This design was run with modified .lib files in place of the original ASAP7 PDK's. Gate delays, capacitances and power were changed (see the excerpt below), so these are not the results of the original ASAP7. The PDK's .lef, .gds and wire RC files are unchanged.

$ cat config.mk
export PLATFORM = asap7
export DESIGN_NAME = uart_rx_deserializer
export DESIGN_NICKNAME = d
export VERILOG_FILES = /design/src/rtl/uart_rx_deserializer.sv
export SDC_FILE = /design/constraint.sdc
export NUM_CORES = 1
export LEC_CHECK = 0
export BUFFER_PORTS_ARGS = -buffer_cell BUFx2_ASAP7_75t_R
export CAP_MARGIN = 10
export CORE_MARGIN = 1
export CORE_UTILIZATION = 50
export CORNER = WC
export CTS_CLUSTER_SIZE = 10
export DETAILED_ROUTE_END_ITERATION = 8
export PLACE_DENSITY = 0.72
export SLEW_MARGIN = 20
export SYNTH_ARGS = -nofsm -noshare
export SYNTH_HDL_FRONTEND = slang
export SYNTH_SLANG_ARGS = --single-unit
export WC_NLDM_LIB_FILES = /design/modified/asap7sc7p5t_AO_RVT_SS_nldm_211120.lib /design/modified/asap7sc7p5t_INVBUF_RVT_SS_nldm_220122.lib /design/modified/asap7sc7p5t_OA_RVT_SS_nldm_211120.lib /design/modified/asap7sc7p5t_SIMPLE_RVT_SS_nldm_211120.lib /design/modified/asap7sc7p5t_SEQ_RVT_SS_nldm_220123.lib
$ cat constraint.sdc
# times in ps, capacitances in fF
create_clock -name clk -period 659 [get_ports clk]
set_clock_uncertainty 5 [all_clocks]
set_input_delay 65.9 -clock clk [delete_from_list [all_inputs] [get_ports clk]]
set_output_delay 65.9 -clock clk [all_outputs]
set_load 5 [all_outputs]
$ cat src/rtl/uart_rx_deserializer.sv
// UART receiver: 8N1-style frame recovery from an oversampling tick, valid/ready byte output.
// Optional even-parity bit enabled by defining UART_RX_PARITY_EN.
module uart_rx_deserializer #(
  parameter int DATA_BITS  = 8,
  parameter int OVERSAMPLE = 16
) (
  input  logic                 clk,
  input  logic                 reset_n,
  input  logic                 i_Rx_clkTick,
  input  logic                 i_Rx_serial,
  output logic [DATA_BITS-1:0] o_Rx_data,
  output logic                 o_Rx_valid,
  input  logic                 i_Rx_ready,
  output logic                 o_Rx_frameErr,
  output logic                 o_Rx_parityErr,
  output logic                 o_Rx_overrun
);

  localparam int TW = $clog2(OVERSAMPLE);
  localparam int BW = $clog2(DATA_BITS + 1);
  localparam logic [TW-1:0] HALF_CNT = TW'(OVERSAMPLE / 2 - 1);
  localparam logic [TW-1:0] LAST_CNT = TW'(OVERSAMPLE - 1);
  localparam logic [BW-1:0] LAST_BIT = BW'(DATA_BITS - 1);

  typedef enum logic [2:0] {
    IDLE   = 3'd0,
    START  = 3'd1,
    DATA   = 3'd2,
`ifdef UART_RX_PARITY_EN
    PARITY = 3'd4,
`endif
    STOP   = 3'd3
  } state_t;

  state_t               state;
  logic [TW-1:0]        tick_cnt;
  logic [BW-1:0]        bit_cnt;
  logic [DATA_BITS-1:0] shreg;
  logic                 sync_meta;
  logic                 rx_bit;

`ifdef UART_RX_PARITY_EN
  logic parity_bad;

  // Odd overall parity across data and received parity bit means an even-parity violation.
  function automatic logic parity_odd(input logic [DATA_BITS-1:0] d, input logic p);
    return ^{d, p};
  endfunction
`endif

  // Two-flop synchronizer for the asynchronous line, idle-high after reset.
  always_ff @(posedge clk) begin
    if (!reset_n) begin
      sync_meta <= 1'b1;
      rx_bit    <= 1'b1;
    end else begin
      sync_meta <= i_Rx_serial;
      rx_bit    <= sync_meta;
    end
  end

  // Frame FSM, output handshake and single-cycle status pulses.
  always_ff @(posedge clk) begin
    if (!reset_n) begin
      state         <= IDLE;
      tick_cnt      <= '0;
      bit_cnt       <= '0;
      shreg         <= '0;
      o_Rx_data     <= '0;
      o_Rx_valid    <= 1'b0;
      o_Rx_frameErr <= 1'b0;
      o_Rx_overrun  <= 1'b0;
`ifdef UART_RX_PARITY_EN
      parity_bad     <= 1'b0;
      o_Rx_parityErr <= 1'b0;
`endif
    end else begin
      o_Rx_frameErr <= 1'b0;
      o_Rx_overrun  <= 1'b0;
`ifdef UART_RX_PARITY_EN
      o_Rx_parityErr <= 1'b0;
`endif
      if (o_Rx_valid && i_Rx_ready) begin
        o_Rx_valid <= 1'b0;
      end

      if (i_Rx_clkTick) begin
        case (state)
          IDLE: begin
            if (!rx_bit) begin
              state    <= START;
              tick_cnt <= '0;
            end
          end
          START: begin
            if (tick_cnt == HALF_CNT) begin
              tick_cnt <= '0;
              bit_cnt  <= '0;
              // A line already back high at mid start bit was a glitch.
              state    <= rx_bit ? IDLE : DATA;
            end else begin
              tick_cnt <= tick_cnt + TW'(1);
            end
          end
          DATA: begin
            if (tick_cnt == LAST_CNT) begin
              tick_cnt <= '0;
              shreg    <= {rx_bit, shreg[DATA_BITS-1:1]};
              bit_cnt  <= bit_cnt + BW'(1);
              if (bit_cnt == LAST_BIT) begin
`ifdef UART_RX_PARITY_EN
                state <= PARITY;
`else
                state <= STOP;
`endif
              end
            end else begin
              tick_cnt <= tick_cnt + TW'(1);
            end
          end
`ifdef UART_RX_PARITY_EN
          PARITY: begin
            if (tick_cnt == LAST_CNT) begin
              tick_cnt   <= '0;
              parity_bad <= parity_odd(shreg, rx_bit);
              state      <= STOP;
            end else begin
              tick_cnt <= tick_cnt + TW'(1);
            end
          end
`endif
          STOP: begin
            if (tick_cnt == LAST_CNT) begin
              tick_cnt <= '0;
              state    <= IDLE;
              if (rx_bit) begin
                o_Rx_data    <= shreg;
                o_Rx_valid   <= 1'b1;
                o_Rx_overrun <= o_Rx_valid && !i_Rx_ready;
`ifdef UART_RX_PARITY_EN
                o_Rx_parityErr <= parity_bad;
`endif
              end else begin
                o_Rx_frameErr <= 1'b1;
              end
            end else begin
              tick_cnt <= tick_cnt + TW'(1);
            end
          end
          default: begin
            state    <= IDLE;
            tick_cnt <= '0;
          end
        endcase
      end
    end
  end

`ifndef UART_RX_PARITY_EN
  assign o_Rx_parityErr = 1'b0;
`endif

endmodule

$ cat asap7_excerpts/config.mk
# From asap7/config.mk (excerpt)
# A value set with ?= is a default, which the design's own settings replace.
export DONT_USE_CELLS          = *x1p*_ASAP7* *xp*_ASAP7*
export DONT_USE_CELLS          += SDF* ICG*
export MIN_ROUTING_LAYER       ?= M2
export MIN_CLK_ROUTING_LAYER   ?= M4
export MAX_ROUTING_LAYER       ?= M7
$ cat asap7_excerpts/tech.lef
# From asap7/lef/asap7_tech_1x_201209.lef (excerpt)
LAYER M1
  TYPE ROUTING ;
  DIRECTION VERTICAL ;
  PITCH 0.036 ;
  WIDTH 0.018 ;
END M1
LAYER M2
  TYPE ROUTING ;
  DIRECTION HORIZONTAL ;
  WIDTH 0.018 ;
  PITCH 0.045 0.036 ;
END M2
LAYER M3
  TYPE ROUTING ;
  DIRECTION VERTICAL ;
  PITCH 0.036 ;
  WIDTH 0.018 ;
END M3
LAYER M4
  TYPE ROUTING ;
  DIRECTION HORIZONTAL ;
  PITCH 0.048 ;
  WIDTH 0.024 ;
END M4
LAYER M5
  TYPE ROUTING ;
  DIRECTION VERTICAL ;
  PITCH 0.048 ;
  WIDTH 0.024 ;
END M5
LAYER M6
  TYPE ROUTING ;
  DIRECTION HORIZONTAL ;
  PITCH 0.064 ;
  WIDTH 0.032 ;
END M6
LAYER M7
  TYPE ROUTING ;
  DIRECTION VERTICAL ;
  PITCH 0.064 ;
  WIDTH 0.032 ;
  TYPE ROUTING ;
  DIRECTION VERTICAL ;
END M7
# From asap7/lef/asap7sc7p5t_28_R_1x_220121a.lef (excerpt)
SITE asap7sc7p5t
  CLASS CORE ;
  SIZE 0.054 BY 0.270 ;
END asap7sc7p5t
$ cat asap7_excerpts/setRC.tcl
# From asap7/setRC.tcl (excerpt)
# Resistance in kohm and capacitance in fF, per um of wire. Final timing uses extracted values instead.
set_layer_rc -layer M2 -resistance 4.62311E-02 -capacitance 1.84542E-01
set_layer_rc -layer M3 -resistance 3.63251E-02 -capacitance 1.53955E-01
set_layer_rc -layer M4 -resistance 2.03083E-02 -capacitance 1.89434E-01
set_layer_rc -layer M5 -resistance 1.93005E-02 -capacitance 1.71593E-01
set_layer_rc -layer M6 -resistance 1.18619E-02 -capacitance 1.76146E-01
set_layer_rc -layer M7 -resistance 1.25311E-02 -capacitance 1.47030E-01
set_wire_rc -signal -resistance 3.23151E-02 -capacitance 1.73323E-01
set_wire_rc -clock -resistance 5.13971E-02 -capacitance 1.44549E-01
$ cat asap7_excerpts/modified/cells.lib
/* Modified .lib (not the original ASAP7 values) */
/* An excerpt, not the whole library; the values are the modified ones that the flow read. Cells:
   for some kinds of gate, the type with the most instances after synthesis of the first run. Some
   cells of the worst setup path after synthesis of the first run are included. Some of that path's
   arcs have their delay table, with only the index points near the path's slews and loads. Of an
   arc's conditions, only those that set its delay on the path are kept. Further tables are
   examples, with their first few index points only. Units and nominal conditions, the same in each
   file, are given once. Other cells, attributes and tables are omitted. */
/* /design/modified/asap7sc7p5t_AO_RVT_SS_nldm_211120.lib (modified) */
library (asap7sc7p5t_AO_RVT_SS_nldm_211120) {
  delay_model : table_lookup;
  capacitive_load_unit (1,ff);
  leakage_power_unit : "1pW";
  time_unit : "1ps";
  voltage_unit : "1V";
  nom_voltage : 0.63;
  lu_table_template (delay_template_7x7_x1) {
    variable_1 : input_net_transition;
    variable_2 : total_output_net_capacitance;
  }
  cell (AO21x1_ASAP7_75t_R) {
    area : 0.08748;
    leakage_power () {
      value : 781.829;
    }
    pin (Y) {
      direction : output;
      function : "(A1 * A2) + (B)";
      max_capacitance : 46.08;
      timing () {
        related_pin : "A1";
        timing_sense : positive_unate;
        timing_type : combinational;
        cell_rise (delay_template_7x7_x1) {
          index_1 ("5, 10, 20");
          index_2 ("0.72, 1.44");
          values ( \
            "19.379, 23.5027", \
            "20.3707, 24.4969", \
            "22.2887, 26.388" \
          );
        }
      }
    }
    pin (A1) {
      direction : input;
      capacitance : 0.483636;
    }
    pin (A2) {
      direction : input;
      capacitance : 0.496557;
    }
    pin (B) {
      direction : input;
      capacitance : 0.497393;
    }
  }
}
/* /design/modified/asap7sc7p5t_INVBUF_RVT_SS_nldm_220122.lib (modified) */
library (asap7sc7p5t_INVBUF_RVT_SS_nldm_211120) {
  lu_table_template (delay_template_7x7_x1) {
    variable_1 : input_net_transition;
    variable_2 : total_output_net_capacitance;
  }
  cell (BUFx12f_ASAP7_75t_R) {
    area : 0.26244;
    pin (Y) {
      direction : output;
      function : "A";
      max_capacitance : 368.64;
      timing () {
        related_pin : "A";
        timing_sense : positive_unate;
        timing_type : combinational;
        cell_fall (delay_template_7x7_x1) {
          index_1 ("20, 40");
          index_2 ("5.76, 11.52, 23.04");
          values ( \
            "31.0935, 34.8179, 41.0278", \
            "38.4186, 42.2285, 48.4778" \
          );
        }
      }
    }
    pin (A) {
      direction : input;
      capacitance : 1.93645;
    }
  }
  cell (BUFx6f_ASAP7_75t_R) {
    area : 0.1458;
    leakage_power () {
      value : 4639.32;
    }
    pin (Y) {
      direction : output;
      function : "A";
      max_capacitance : 184.32;
    }
    pin (A) {
      direction : input;
      capacitance : 0.996124;
    }
  }
  cell (INVx1_ASAP7_75t_R) {
    area : 0.04374;
    leakage_power () {
      value : 410.152;
    }
    pin (Y) {
      direction : output;
      function : "!A";
      max_capacitance : 46.08;
      timing () {
        related_pin : "A";
        timing_sense : negative_unate;
        timing_type : combinational;
        cell_rise (delay_template_7x7_x1) {
          index_1 ("5, 10");
          index_2 ("0.72, 1.44, 2.88");
          values ( \
            "10.3335, 15.2082, 24.8338", \
            "12.1737, 17.0821, 26.7187" \
          );
        }
      }
    }
    pin (A) {
      direction : input;
      capacitance : 0.486163;
    }
  }
}
/* /design/modified/asap7sc7p5t_OA_RVT_SS_nldm_211120.lib (modified) */
library (asap7sc7p5t_OA_RVT_SS_nldm_211120) {
  lu_table_template (delay_template_7x7_x1) {
    variable_1 : input_net_transition;
    variable_2 : total_output_net_capacitance;
  }
  power_lut_template (power_template_7x7_x1) {
    variable_1 : input_transition_time;
    variable_2 : total_output_net_capacitance;
  }
  cell (OA211x2_ASAP7_75t_R) {
    area : 0.11664;
    leakage_power () {
      value : 1638.65;
    }
    pin (Y) {
      direction : output;
      function : "(A1 * B * C) + (A2 * B * C)";
      max_capacitance : 92.16;
      timing () {
        related_pin : "B";
        timing_sense : positive_unate;
        timing_type : combinational;
        when : "(A1 * !A2 * C)";
        cell_rise (delay_template_7x7_x1) {
          index_1 ("20, 40");
          index_2 ("1.44, 2.88, 5.76");
          values ( \
            "39.0404, 44.9697, 54.9155", \
            "43.7573, 49.6683, 59.6054" \
          );
        }
      }
      internal_power () {
        related_pin : "C";
        when : "(!A1 * A2 * B)";
        rise_power (power_template_7x7_x1) {
          index_1 ("5, 10, 20");
          index_2 ("1.44, 2.88, 5.76");
          values ( \
            "0.1269, 0.130225, 0.134953", \
            "0.126303, 0.129638, 0.13441", \
            "0.125252, 0.128852, 0.133558" \
          );
        }
      }
    }
    pin (A1) {
      direction : input;
      capacitance : 0.316763;
    }
    pin (A2) {
      direction : input;
      capacitance : 0.336982;
    }
    pin (B) {
      direction : input;
      capacitance : 0.255459;
    }
    pin (C) {
      direction : input;
      capacitance : 0.262609;
    }
  }
}
/* /design/modified/asap7sc7p5t_SIMPLE_RVT_SS_nldm_211120.lib (modified) */
library (asap7sc7p5t_SIMPLE_RVT_SS_nldm_211120) {
  lu_table_template (delay_template_7x7_x1) {
    variable_1 : input_net_transition;
    variable_2 : total_output_net_capacitance;
  }
  power_lut_template (power_template_7x7_x1) {
    variable_1 : input_transition_time;
    variable_2 : total_output_net_capacitance;
  }
  cell (AND2x2_ASAP7_75t_R) {
    area : 0.08748;
    leakage_power () {
      value : 1739.01;
    }
    pin (Y) {
      direction : output;
      function : "(A * B)";
      max_capacitance : 92.16;
      timing () {
        related_pin : "A";
        timing_sense : positive_unate;
        timing_type : combinational;
        cell_rise (delay_template_7x7_x1) {
          index_1 ("5, 10");
          index_2 ("1.44, 2.88");
          values ( \
            "26.6317, 31.9717", \
            "27.9737, 33.3111" \
          );
        }
      }
    }
    pin (A) {
      direction : input;
      capacitance : 0.375897;
    }
    pin (B) {
      direction : input;
      capacitance : 0.411926;
    }
  }
  cell (NAND2x1_ASAP7_75t_R) {
    area : 0.08748;
    leakage_power () {
      value : 724.129;
    }
    pin (Y) {
      direction : output;
      function : "(!A) + (!B)";
      max_capacitance : 46.08;
      timing () {
        related_pin : "B";
        timing_sense : negative_unate;
        timing_type : combinational;
        cell_rise (delay_template_7x7_x1) {
          index_1 ("10, 20, 40");
          index_2 ("0.72, 1.44");
          values ( \
            "15.3572, 20.8046", \
            "19.3028, 24.5517", \
            "25.4161, 32.3265" \
          );
        }
      }
      internal_power () {
        related_pin : "B";
        rise_power (power_template_7x7_x1) {
          index_1 ("5, 10");
          index_2 ("0.72, 1.44");
          values ( \
            "0.0898037, 0.0926127", \
            "0.0861155, 0.0896326" \
          );
        }
      }
    }
    pin (A) {
      direction : input;
      capacitance : 0.739919;
    }
    pin (B) {
      direction : input;
      capacitance : 0.739555;
    }
  }
  cell (NOR2x1_ASAP7_75t_R) {
    area : 0.08748;
    leakage_power () {
      value : 554.537;
    }
    pin (Y) {
      direction : output;
      function : "(!A * !B)";
      max_capacitance : 46.08;
      timing () {
        related_pin : "A";
        timing_sense : negative_unate;
        timing_type : combinational;
        cell_rise (delay_template_7x7_x1) {
          index_1 ("5, 10");
          index_2 ("0.72, 1.44, 2.88");
          values ( \
            "10.0402, 13.3883, 20.0113", \
            "11.2153, 14.5882, 21.2385" \
          );
        }
      }
    }
    pin (A) {
      direction : input;
      capacitance : 0.658143;
    }
    pin (B) {
      direction : input;
      capacitance : 0.668958;
    }
  }
  cell (OR3x1_ASAP7_75t_R) {
    area : 0.08748;
    leakage_power () {
      value : 480.696;
    }
    pin (Y) {
      direction : output;
      function : "(A) + (B) + (C)";
      max_capacitance : 46.08;
      timing () {
        related_pin : "C";
        timing_sense : positive_unate;
        timing_type : combinational;
        cell_fall (delay_template_7x7_x1) {
          index_1 ("10, 20");
          index_2 ("0.72, 1.44");
          values ( \
            "41.6262, 46.8239", \
            "43.5124, 48.7022" \
          );
        }
      }
    }
    pin (A) {
      direction : input;
      capacitance : 0.36795;
    }
    pin (B) {
      direction : input;
      capacitance : 0.342305;
    }
    pin (C) {
      direction : input;
      capacitance : 0.342654;
    }
  }
  cell (TIELOx1_ASAP7_75t_R) {
    area : 0.04374;
    leakage_power () {
      value : 1.1798;
    }
    pin (L) {
      direction : output;
      function : "0";
    }
  }
}
/* /design/modified/asap7sc7p5t_SEQ_RVT_SS_nldm_220123.lib (modified) */
library (asap7sc7p5t_SEQ_RVT_SS_nldm_220123) {
  lu_table_template (delay_template_7x7) {
    variable_1 : input_net_transition;
    variable_2 : total_output_net_capacitance;
  }
  power_lut_template (passive_power_template_7x1) {
    variable_1 : input_transition_time;
  }
  cell (DFFHQNx1_ASAP7_75t_R) {
    area : 0.2916;
    leakage_power () {
      value : 1196.33;
    }
    pin (QN) {
      direction : output;
      function : "IQN";
      max_capacitance : 46.08;
      timing () {
        related_pin : "CLK";
        timing_sense : non_unate;
        timing_type : rising_edge;
        cell_fall (delay_template_7x7) {
          index_1 ("5, 10, 20");
          index_2 ("1.44, 2.88");
          values ( \
            "84.9766, 99.3623", \
            "86.9661, 101.366", \
            "90.9468, 105.336" \
          );
        }
      }
    }
    pin (CLK) {
      direction : input;
      capacitance : 0.401974;
      internal_power () {
        when : "(!D * !QN)";
        fall_power (passive_power_template_7x1) {
          index_1 ("5, 10, 20");
          values ( \
            "0.487406, 0.485135, 0.48071" \
          );
        }
      }
    }
    pin (D) {
      direction : input;
      capacitance : 0.472253;
    }
    ff (IQN,IQNN) {
      clocked_on : "CLK";
      next_state : "!D";
    }
  }
}
The following results are with the modified .lib, not the original.
; Word level (Yosys, flattened, before mapping)
; Index checks and enable logic that the tools add are counted.
[totals]
reg_bits = 32
out_inout_bits = 12
wordCells = 56
[op_classes]
n_addsub = 2
eq_ne = 11
mux = 20
reduce_logical = 13
[op_table]
columns = operator, n
row1 = two-way mux 4 bit, 5
row2 = two-way mux 3 bit, 5
row3 = case mux 3 bit (4 select lines), 1
row4 = case mux 4 bit (3 select lines), 1
row5 = AND reduction 4 bit, 3
row6 = "!= test 2 bit, second input constant", 5
row7 = "adder 4 x 1 -> 4 bit, second input constant", 2
row8 = "== test 4 x 3 -> 1 bit, second input constant", 2
row9 = case mux 4 bit (2 select lines), 1
row10 = "== test 3 x 2 -> 1 bit, second input constant", 2
row11 = two-way mux 1 bit, 6
row12 = AND reduction 6 bit, 1
row13 = AND reduction 5 bit, 1
row14 = "== test 4 bit, second input constant", 1
row15 = "== test 3 x 1 -> 1 bit, second input constant", 1
row16 = logical NOT 3 bit, 1
row17 = AND reduction 3 bit, 1
row18 = logical AND 1 bit, 2
row19 = two-way mux 2 bit, 1
row20 = AND reduction 2 bit, 1
row21 = nonzero test 2 bit, 1
row22 = OR reduction 2 bit, 1
row23 = logical NOT 1 bit, 1

; Depth between registers and ports, before layout
; Gate-level depths: netlist of the first run.
[logic_depth]
word_depth = 6
ltp_mapped = 8
depth_no_buf = 5

; Worst setup path after synthesis of the first run
; Ideal clock, no wire load.
[synth_path]
path_type = register to register
start = register tick_cnt[0]
end = register o_Rx_data[4]
setup_ps = 29.7
arrival_ps = 397.7
t_required_ps = 624.3
setup_slack_ps = 226.6
path_stages_with_launch = 9
path_buffers = 3
synth_period_minus_slack_ps = 432.4
cell_sequence = DFFHQNx1 OR3x1 OR4x1 OR3x1 BUFx6f BUFx12f NAND2x1 OA211x2 BUFx6f
[synth_via]
elab_chain_cells = 2
[synth_lines]
columns = element, line
row1 = from (decl), 36  ; logic [TW-1:0] tick_cnt;
row2 = from (signal assigned), 102  ; tick_cnt <= tick_cnt + TW'(1);
row3 = from (signal assigned), 118  ; tick_cnt <= tick_cnt + TW'(1);
row4 = from (signal assigned), 147  ; tick_cnt <= tick_cnt + TW'(1);
row5 = == test 4 bit, 133  ; if (tick_cnt == LAST_CNT) begin
row6 = AND reduction 4 bit (no line), -
row7 = to (signal assigned), 137  ; o_Rx_data <= shreg;
row8 = to (decl), 11  ; output logic [DATA_BITS-1:0] o_Rx_data,
; No other way between the ends.
; A chain may end at the register's enable or synchronous reset.

; Worst setup path after layout of the first run
[layout_path]
start = register tick_cnt[0]
end = register o_Rx_data[5]
; Same word-level chain as after synthesis.

; Use of the excerpt's cells after synthesis of the first run
[synth_cells_by_type]
columns = cell_type, n, total_area_um2
row1 = INVx1, 35, 1.531
row2 = DFFHQNx1, 31, 9.040
row3 = NAND2x1, 21, 1.837
row4 = OA211x2, 19, 2.216
row5 = BUFx6f, 10, 1.458
row6 = AND2x2, 6, 0.525
row7 = AO21x1, 6, 0.525
row8 = OR3x1, 6, 0.525
row9 = NOR2x1, 5, 0.437
row10 = BUFx12f, 1, 0.262
row11 = TIELOx1, 1, 0.044
row12 = other types (14), 48, 4.738
row13 = total, 189, 23.138

; Worst setup path after synthesis of the first run, arc by arc
; Ideal clock, no wire load.
[synth_path_start]
path_type = register to register
launch_clock_arrival_ps = 0.0
[synth_arcs]
columns = cell_type, arc, edges, in_slew_ps, fanout, output_load_fF, cell_delay_ps, t_out_ps
row1 = DFFHQNx1, CLK -> QN, rise -> fall, 0.0, 6, 2.82, 96.7, 96.7
row2 = OR3x1, A -> Y, fall -> fall, 59.7, 6, 2.18, 60.0, 156.7
row3 = OR4x1, D -> Y, fall -> fall, 32.0, 1, 0.34, 54.8, 211.5
row4 = OR3x1, C -> Y, fall -> fall, 18.4, 1, 1.00, 45.2, 256.7
row5 = BUFx6f, A -> Y, fall -> fall, 21.3, 8, 7.11, 36.3, 293.1
row6 = BUFx12f, A -> Y, fall -> fall, 20.6, 10, 3.92, 30.1, 323.2
row7 = NAND2x1, B -> Y, fall -> rise, 12.0, 1, 0.26, 12.6, 335.8
row8 = OA211x2, B -> Y, rise -> rise, 24.2, 1, 1.00, 38.2, 374.0
row9 = BUFx6f, A -> Y, rise -> rise, 17.8, 1, 0.47, 23.7, 397.7
[synth_capture]
arrival_ps = 397.7
t_required_ps = 624.3
setup_slack_ps = 226.6

The following results are with the modified .lib, not the original.
==> impl_metrics.ini, run 1 <==
[outcome]
status = complete, no violations

[pwr]
power.density_nw_per_um2 = 3130
vdd_drop_max_v = 0.000579
p_leak_nw = 178

[worst_setup_path]
path_delay_family = simple AND/OR/NAND/NOR gates
endpoint_kind = register
crit_arrival_ps = 485
critPathMaxFanout = 17
worstPathRequired_ps = 708
max_stage_delay_ps = 116
cp_common_cell = OR3x1
crit_buf_inv = 0
start_kind = register
crit_chain = OR3x1 > OR4x1 > OR3x1 > NAND2x1 > OA211x2
slowest_stage = DFFHQNx1
crit_type = reg2reg

[finish]
final_net_count = 186
final_cell_count_no_fill = 229
synthToLayoutAreaGrowth_pct = -0.880
drive_gt1_frac = 0.298
diodes = 0
fin_util = 0.524

[drt]
wl_per_cell_um = 1.30
remaining_drc_errors = 0
drt_first_pass_iters = 3
routed_wl_um = 298
vias_per_cell = 6.01
drt_iter0_markers = 53
num_vias = 1377
ant_nets = 0

[cts]
path_clk_slew_ps = 43
postCtsSetupRepairBufs = 0
numCtsBuffers = 5
cts-root-buf = BUFx2
clk_path_buf_depth = 2
cts_resized = 0
cts_tree = done
htree_levels = 2
clk_latency_ps = 76
clock_sinks = 31

[yosys]
yosys.area.top_type = DFFHQNx1
synthMostInstantiatedCell = INVx1
ys_top_cells_by_count = INVx1, DFFHQNx1, NAND2x1
synth.top_cell.area_share = 0.391
synth_area_leaders = DFFHQNx1, OA211x2, NAND2x1
synth_compound_area_frac = 0.182
yosysWarnings = 1
synth-async-reset-ratio = 0
ys_ff_latch = 31
ys.flop_type = DFFHQNx1
synth_cell_types = 25
yosys.area_share.xor_xnor = 0
synthCells = 189
synth_comb_area_leader = simple AND/OR/NAND/NOR gates
ys_seq_area_frac = 0.391
synth-adder-area-share = 0
synth_area_sq_um = 23.1
synthSimpleGateAreaFrac = 0.216
syn_area_per_cell_sq_um = 0.122
syn-num-nets = 194

[timing]
fmax_ghz = 2.29
finalHoldViolCount = 0
finalSetupTns_ps = 0
fin_crit_sh = 0.662
whs_ps = 18.0
rsz0062_at_grt = no
finalMaxSlewViolations = 0
setup_slack_ps = 223
tightestPinTransition_ps = 160
period_needed_ps = 436
relSlewSlack = 0.499
setup_viol = 0

[placement]
dp_slack_ps = 231
gp_congestion = 0.478
place_inst = 221
place_hpwl_um = 214
port_buffers = 15

[floorplan]
die_w_um = 8.80
die_h_um = 8.80
io-pin-count = 17
dieArea_sq_um = 77.5
std_cell_rows = 24
initial_core_util = 0.529
core-area_sq_um = 43.7

[hold_path]
hold_class = in2reg

[global_routing]
grt_pass1_vias = 1298
grt_use_total = 0.0528
grt_pass1_wl_um = 525
grt_max_degree = 36
grt_overflow = 0

[job]
cap_violations = 0
## flip-flops by register name, indices dropped and copies added, names as in the netlist
name	count
state	2
o_Rx_valid	1
sync_meta	1
bit_cnt	4
shreg	8
o_Rx_data	8
o_Rx_frameErr	1
o_Rx_overrun	1
rx_bit	1
tick_cnt	4
## placed cells by master, fill, tap and decap left out, drive strengths merged
master and count:
OA211 19, NOR2 5, NAND2 21, OR4 4, AND3 5, AO32 5, AO21 6, BUF 22
INV 36, OA31 1, OR3 6, AOI21 1, AND2 6, AND4 3, AND5 2, OA21 2
OAI21 3, DFFHQN 31, TIELO 1, OR5 2
## where the power goes
| part | internal [mW] | switching [mW] | leakage, nW |
|---|---|---|---|
| registers | 0.0474 | 0.000422 | 30.2 |
| logic | 0.00109 | 0.00174 | 142 |
| clock network | 0.00812 | 0.0127 | 6.03 |
## per-stage QoR
| step | power [mW] | area, sq um |
|---|---|---|
| floorplan | 0.0524 | 23.1 |
| global placement | 0.0527 | 22.3 |
| detailed placement | 0.0528 | 22.3 |
| CTS | 0.0724 | 22.9 |
| global route | 0.0742 | 22.9 |
| finish | 0.0717 | 22.9 |
## cell families after synthesis
family	Yosys count
compound gates	37
buf+inv	66
flops	31
other cells	1
simple gates	54
## layer usage
metal | share of wire | GRT usage | routed length [um]
M2 | 0.40 | 0.114 | 120
M3 | 0.48 | 0.0967 | 143
M4 | 0.077 | 0.0220 | 23
M5 | 0.037 | 0.0264 | 11
M6 | 0 | 0 | 0
M7 | 0 | 0 | 0
## final cells by class
class                           count  area (sq um)
Timing Repair Buffer               16          1.17
Clock inverter                      1        0.0729
Multi-Input combinational cell     91          9.20
Sequential cell                    31          9.04
Tie cell                            1        0.0437
Inverter                           35          1.53
Clock buffer                        6         0.481
Tap cell                           48          1.40
Fill cell                         224          20.8
## worst paths after layout
check / start / end / slack [ps] / cells after the start
setup reg to reg: tick_cnt[0]$_SDFFE_PN0P_ / o_Rx_data[5]$_SDFFE_PN0P_ / 223 / 5
hold reg to reg: sync_meta$_SDFF_PN1_ / rx_bit$_SDFF_PN1_ / 69 / 1
hold / removal: i_Rx_ready / o_Rx_valid$_SDFF_PN0_ / 18 / 3
setup / recovery: tick_cnt[0]$_SDFFE_PN0P_ / o_Rx_data[5]$_SDFFE_PN0P_ / 223 / 5
## timing repair
action | in CTS | in global routing
hold endpoints to repair | 1 | 0
setup endpoints to repair | 0 | 0
hold buffers | 1 | 0
## tightest hold or removal path, stage by stage
cell and delay, ps:
BUFx2 20, NOR2x1 9, OA21x2 31
No activity file was read; power rests on OpenSTA's default activity.
==> run 2: changes to the inputs <==
Settings changed: PLACE_DENSITY 0.72 to 0.74.
Clock period 659 ps to 360 ps, I/O delays scaled along.
The following results are with the modified .lib, not the original.
==> impl_metrics.ini, run 2 (synthesized netlist as in run 1, its figures left out) <==
[outcome]
status = finished with violations
violations = negative setup slack

[drt]
drt_first_pass_iters = 4
num_vias = 1475
wl_m3_um = 175
vias_per_cell = 5.95
remaining_drc_errors = 0
wl_per_cell_um = 1.39
dr_wl_m4_um = 29
m2_length_um = 128
routed_wl_um = 344
ant_nets = 0
drt_iter0_markers = 47

[floorplan]
initial_core_util = 0.529
die_w_um = 8.80
die_h_um = 8.80
io-pin-count = 17
std_cell_rows = 24
dieArea_sq_um = 77.5
core-area_sq_um = 43.7

[cts]
clk_latency_ps = 79
clk_path_buf_depth = 2
cts-root-buf = BUFx2
cts_tree = done
htree_levels = 2
numCtsBuffers = 5
path_clk_slew_ps = 46
clock_sinks = 31

[global_routing]
grt_max_degree = 36
grt_use_total = 0.0566
grt_pass1_wl_um = 559
grt_pass1_vias = 1404
grt_overflow = 0

[job]
cap_violations = 0

[timing]
relSlewSlack = 0.544
finalMaxSlewViolations = 0
finalHoldViolCount = 0
tightestPinTransition_ps = 146
rsz0062_at_grt = yes
whs_ps = 14.0
finalSetupTns_ps = -88.3
setup_viol = 9
fin_crit_sh = 1.03
period_needed_ps = 373
setup_slack_ps = -12.5
fmax_ghz = 2.68

[finish]
n_fill_cell = 229
final_common_cell = INVx1
diodes = 0
seqCellArea_sq_um = 9.04
reg_top3 = o_Rx_data: 8 flops, shreg: 8 flops
drive_gt1_frac = 0.370
design_area_sq_um = 24.8
fin_util = 0.567
final_cell_mix = INVx1, DFFHQNx1, BUFx2
synthToLayoutAreaGrowth_pct = 7.12
multi_input_area_sq_um = 9.37
final_net_count = 204

[pwr]
p_sw_uw = 30.5
vdd_drop_max_v = 0.00115
pwr-share-clk = 0.307
power_frac_comb = 0.056
seq_power_share = 0.637
p_sw_frac = 0.223
p_int_uw = 106
power.density_nw_per_um2 = 5520
p_leak_nw = 213

[worst_setup_path]
start_kind = register
max_stage_delay_ps = 97
endpoint = o_Rx_data[0]$_SDFFE_PN0P_
crit_chain = OR3x1 > OR4x1 > OR3x1 > BUFx6f > BUFx3 > OA211x2
cp.depth = 6
crit_type = reg2reg
cp-startpoint = tick_cnt[2]$_SDFFE_PN0P_
crit_buf_inv = 2
endpoint_kind = register
regToRegEndpoint = o_Rx_data[0]$_SDFFE_PN0P_
worstPathRequired_ps = 432
cp_common_cell = OR3x1
slowest_stage = DFFHQNx1
crit_arrival_ps = 444
r2r_cells = 6
critPathMaxFanout = 16
reg2reg_slack_ps = -13
path_delay_family = simple AND/OR/NAND/NOR gates
reg2reg_from = tick_cnt[2]$_SDFFE_PN0P_

[placement]
gp_congestion = 0.484
place_area_sq_um = 23.3
port_buffers = 15
dp_slack_ps = -18.2
place_hpwl_um = 244

[hold_path]
hold_class = in2reg
min_from = i_Rx_clkTick
run 2: cell types whose count changed in the layout (fill, tap and decap cells not counted), sizes merged:
cell,before,now
BUF,22,40
INV,36,37
run 2: worst min-delay path, stage by stage:
cell and delay [ps]:
BUFx2 36, AO32x1 31, AND2x2 25
run 2: metrics by stage:
stage	power, mW	std cells
global route	0.140	248
detailed placement	0.0977	232
finish	0.137	248
global placement	0.0975	232
floorplan	0.0957	189
CTS	0.137	244
run 2: power groups by stage:
stage	Combinational, mW	Clock [mW]	Sequential (mW)
2_1_floorplan	0.00478	0	0.0909
3_3_place_gp	0.00663	0	0.0909
3_5_place_dp	0.00681	0	0.0909
4_1_cts	0.00723	0.0427	0.0871
5_1_grt	0.00806	0.0452	0.0871
6_report	0.00769	0.0420	0.0871
run 2: worst min-delay path by stage:
stage	to	slack, ps	cells past startpoint
floorplan	sync_meta$_SDFF_PN1_	32	2
global placement	sync_meta$_SDFF_PN1_	61	3
detailed placement	sync_meta$_SDFF_PN1_	61	3
CTS	o_Rx_valid$_SDFF_PN0_	5	4
global route	tick_cnt[3]$_SDFFE_PN0P_	7	3
finish	tick_cnt[3]$_SDFFE_PN0P_	14	3
run 2: layout make-up:
| class | count | area share |
|---|---|---|
| clock inverters | 2 | 0.00647 |
| flip-flops and latches | 31 | 0.365 |
| inverters | 35 | 0.0618 |
| clock buffers | 6 | 0.0194 |
| well taps | 48 | 0.0565 |
| tie cells | 1 | 0.00176 |
| multi-input cells | 91 | 0.378 |
| repair buffers | 34 | 0.111 |
run 2: per-layer routing:
metal	track usage	part of all wire
M3	0.117	0.51
M6	0	0
M4	0.0279	0.084
M2	0.108	0.37
M7	0	0
M5	0.0224	0.035
run 2: repair_timing:
item	in CTS	in global routing
endpoints found under the hold margin	3	1
resized for setup	0	1
setup buffers	1	3
setup endpoints to repair	17	22
hold buffers	3	1
pin swaps	2	5
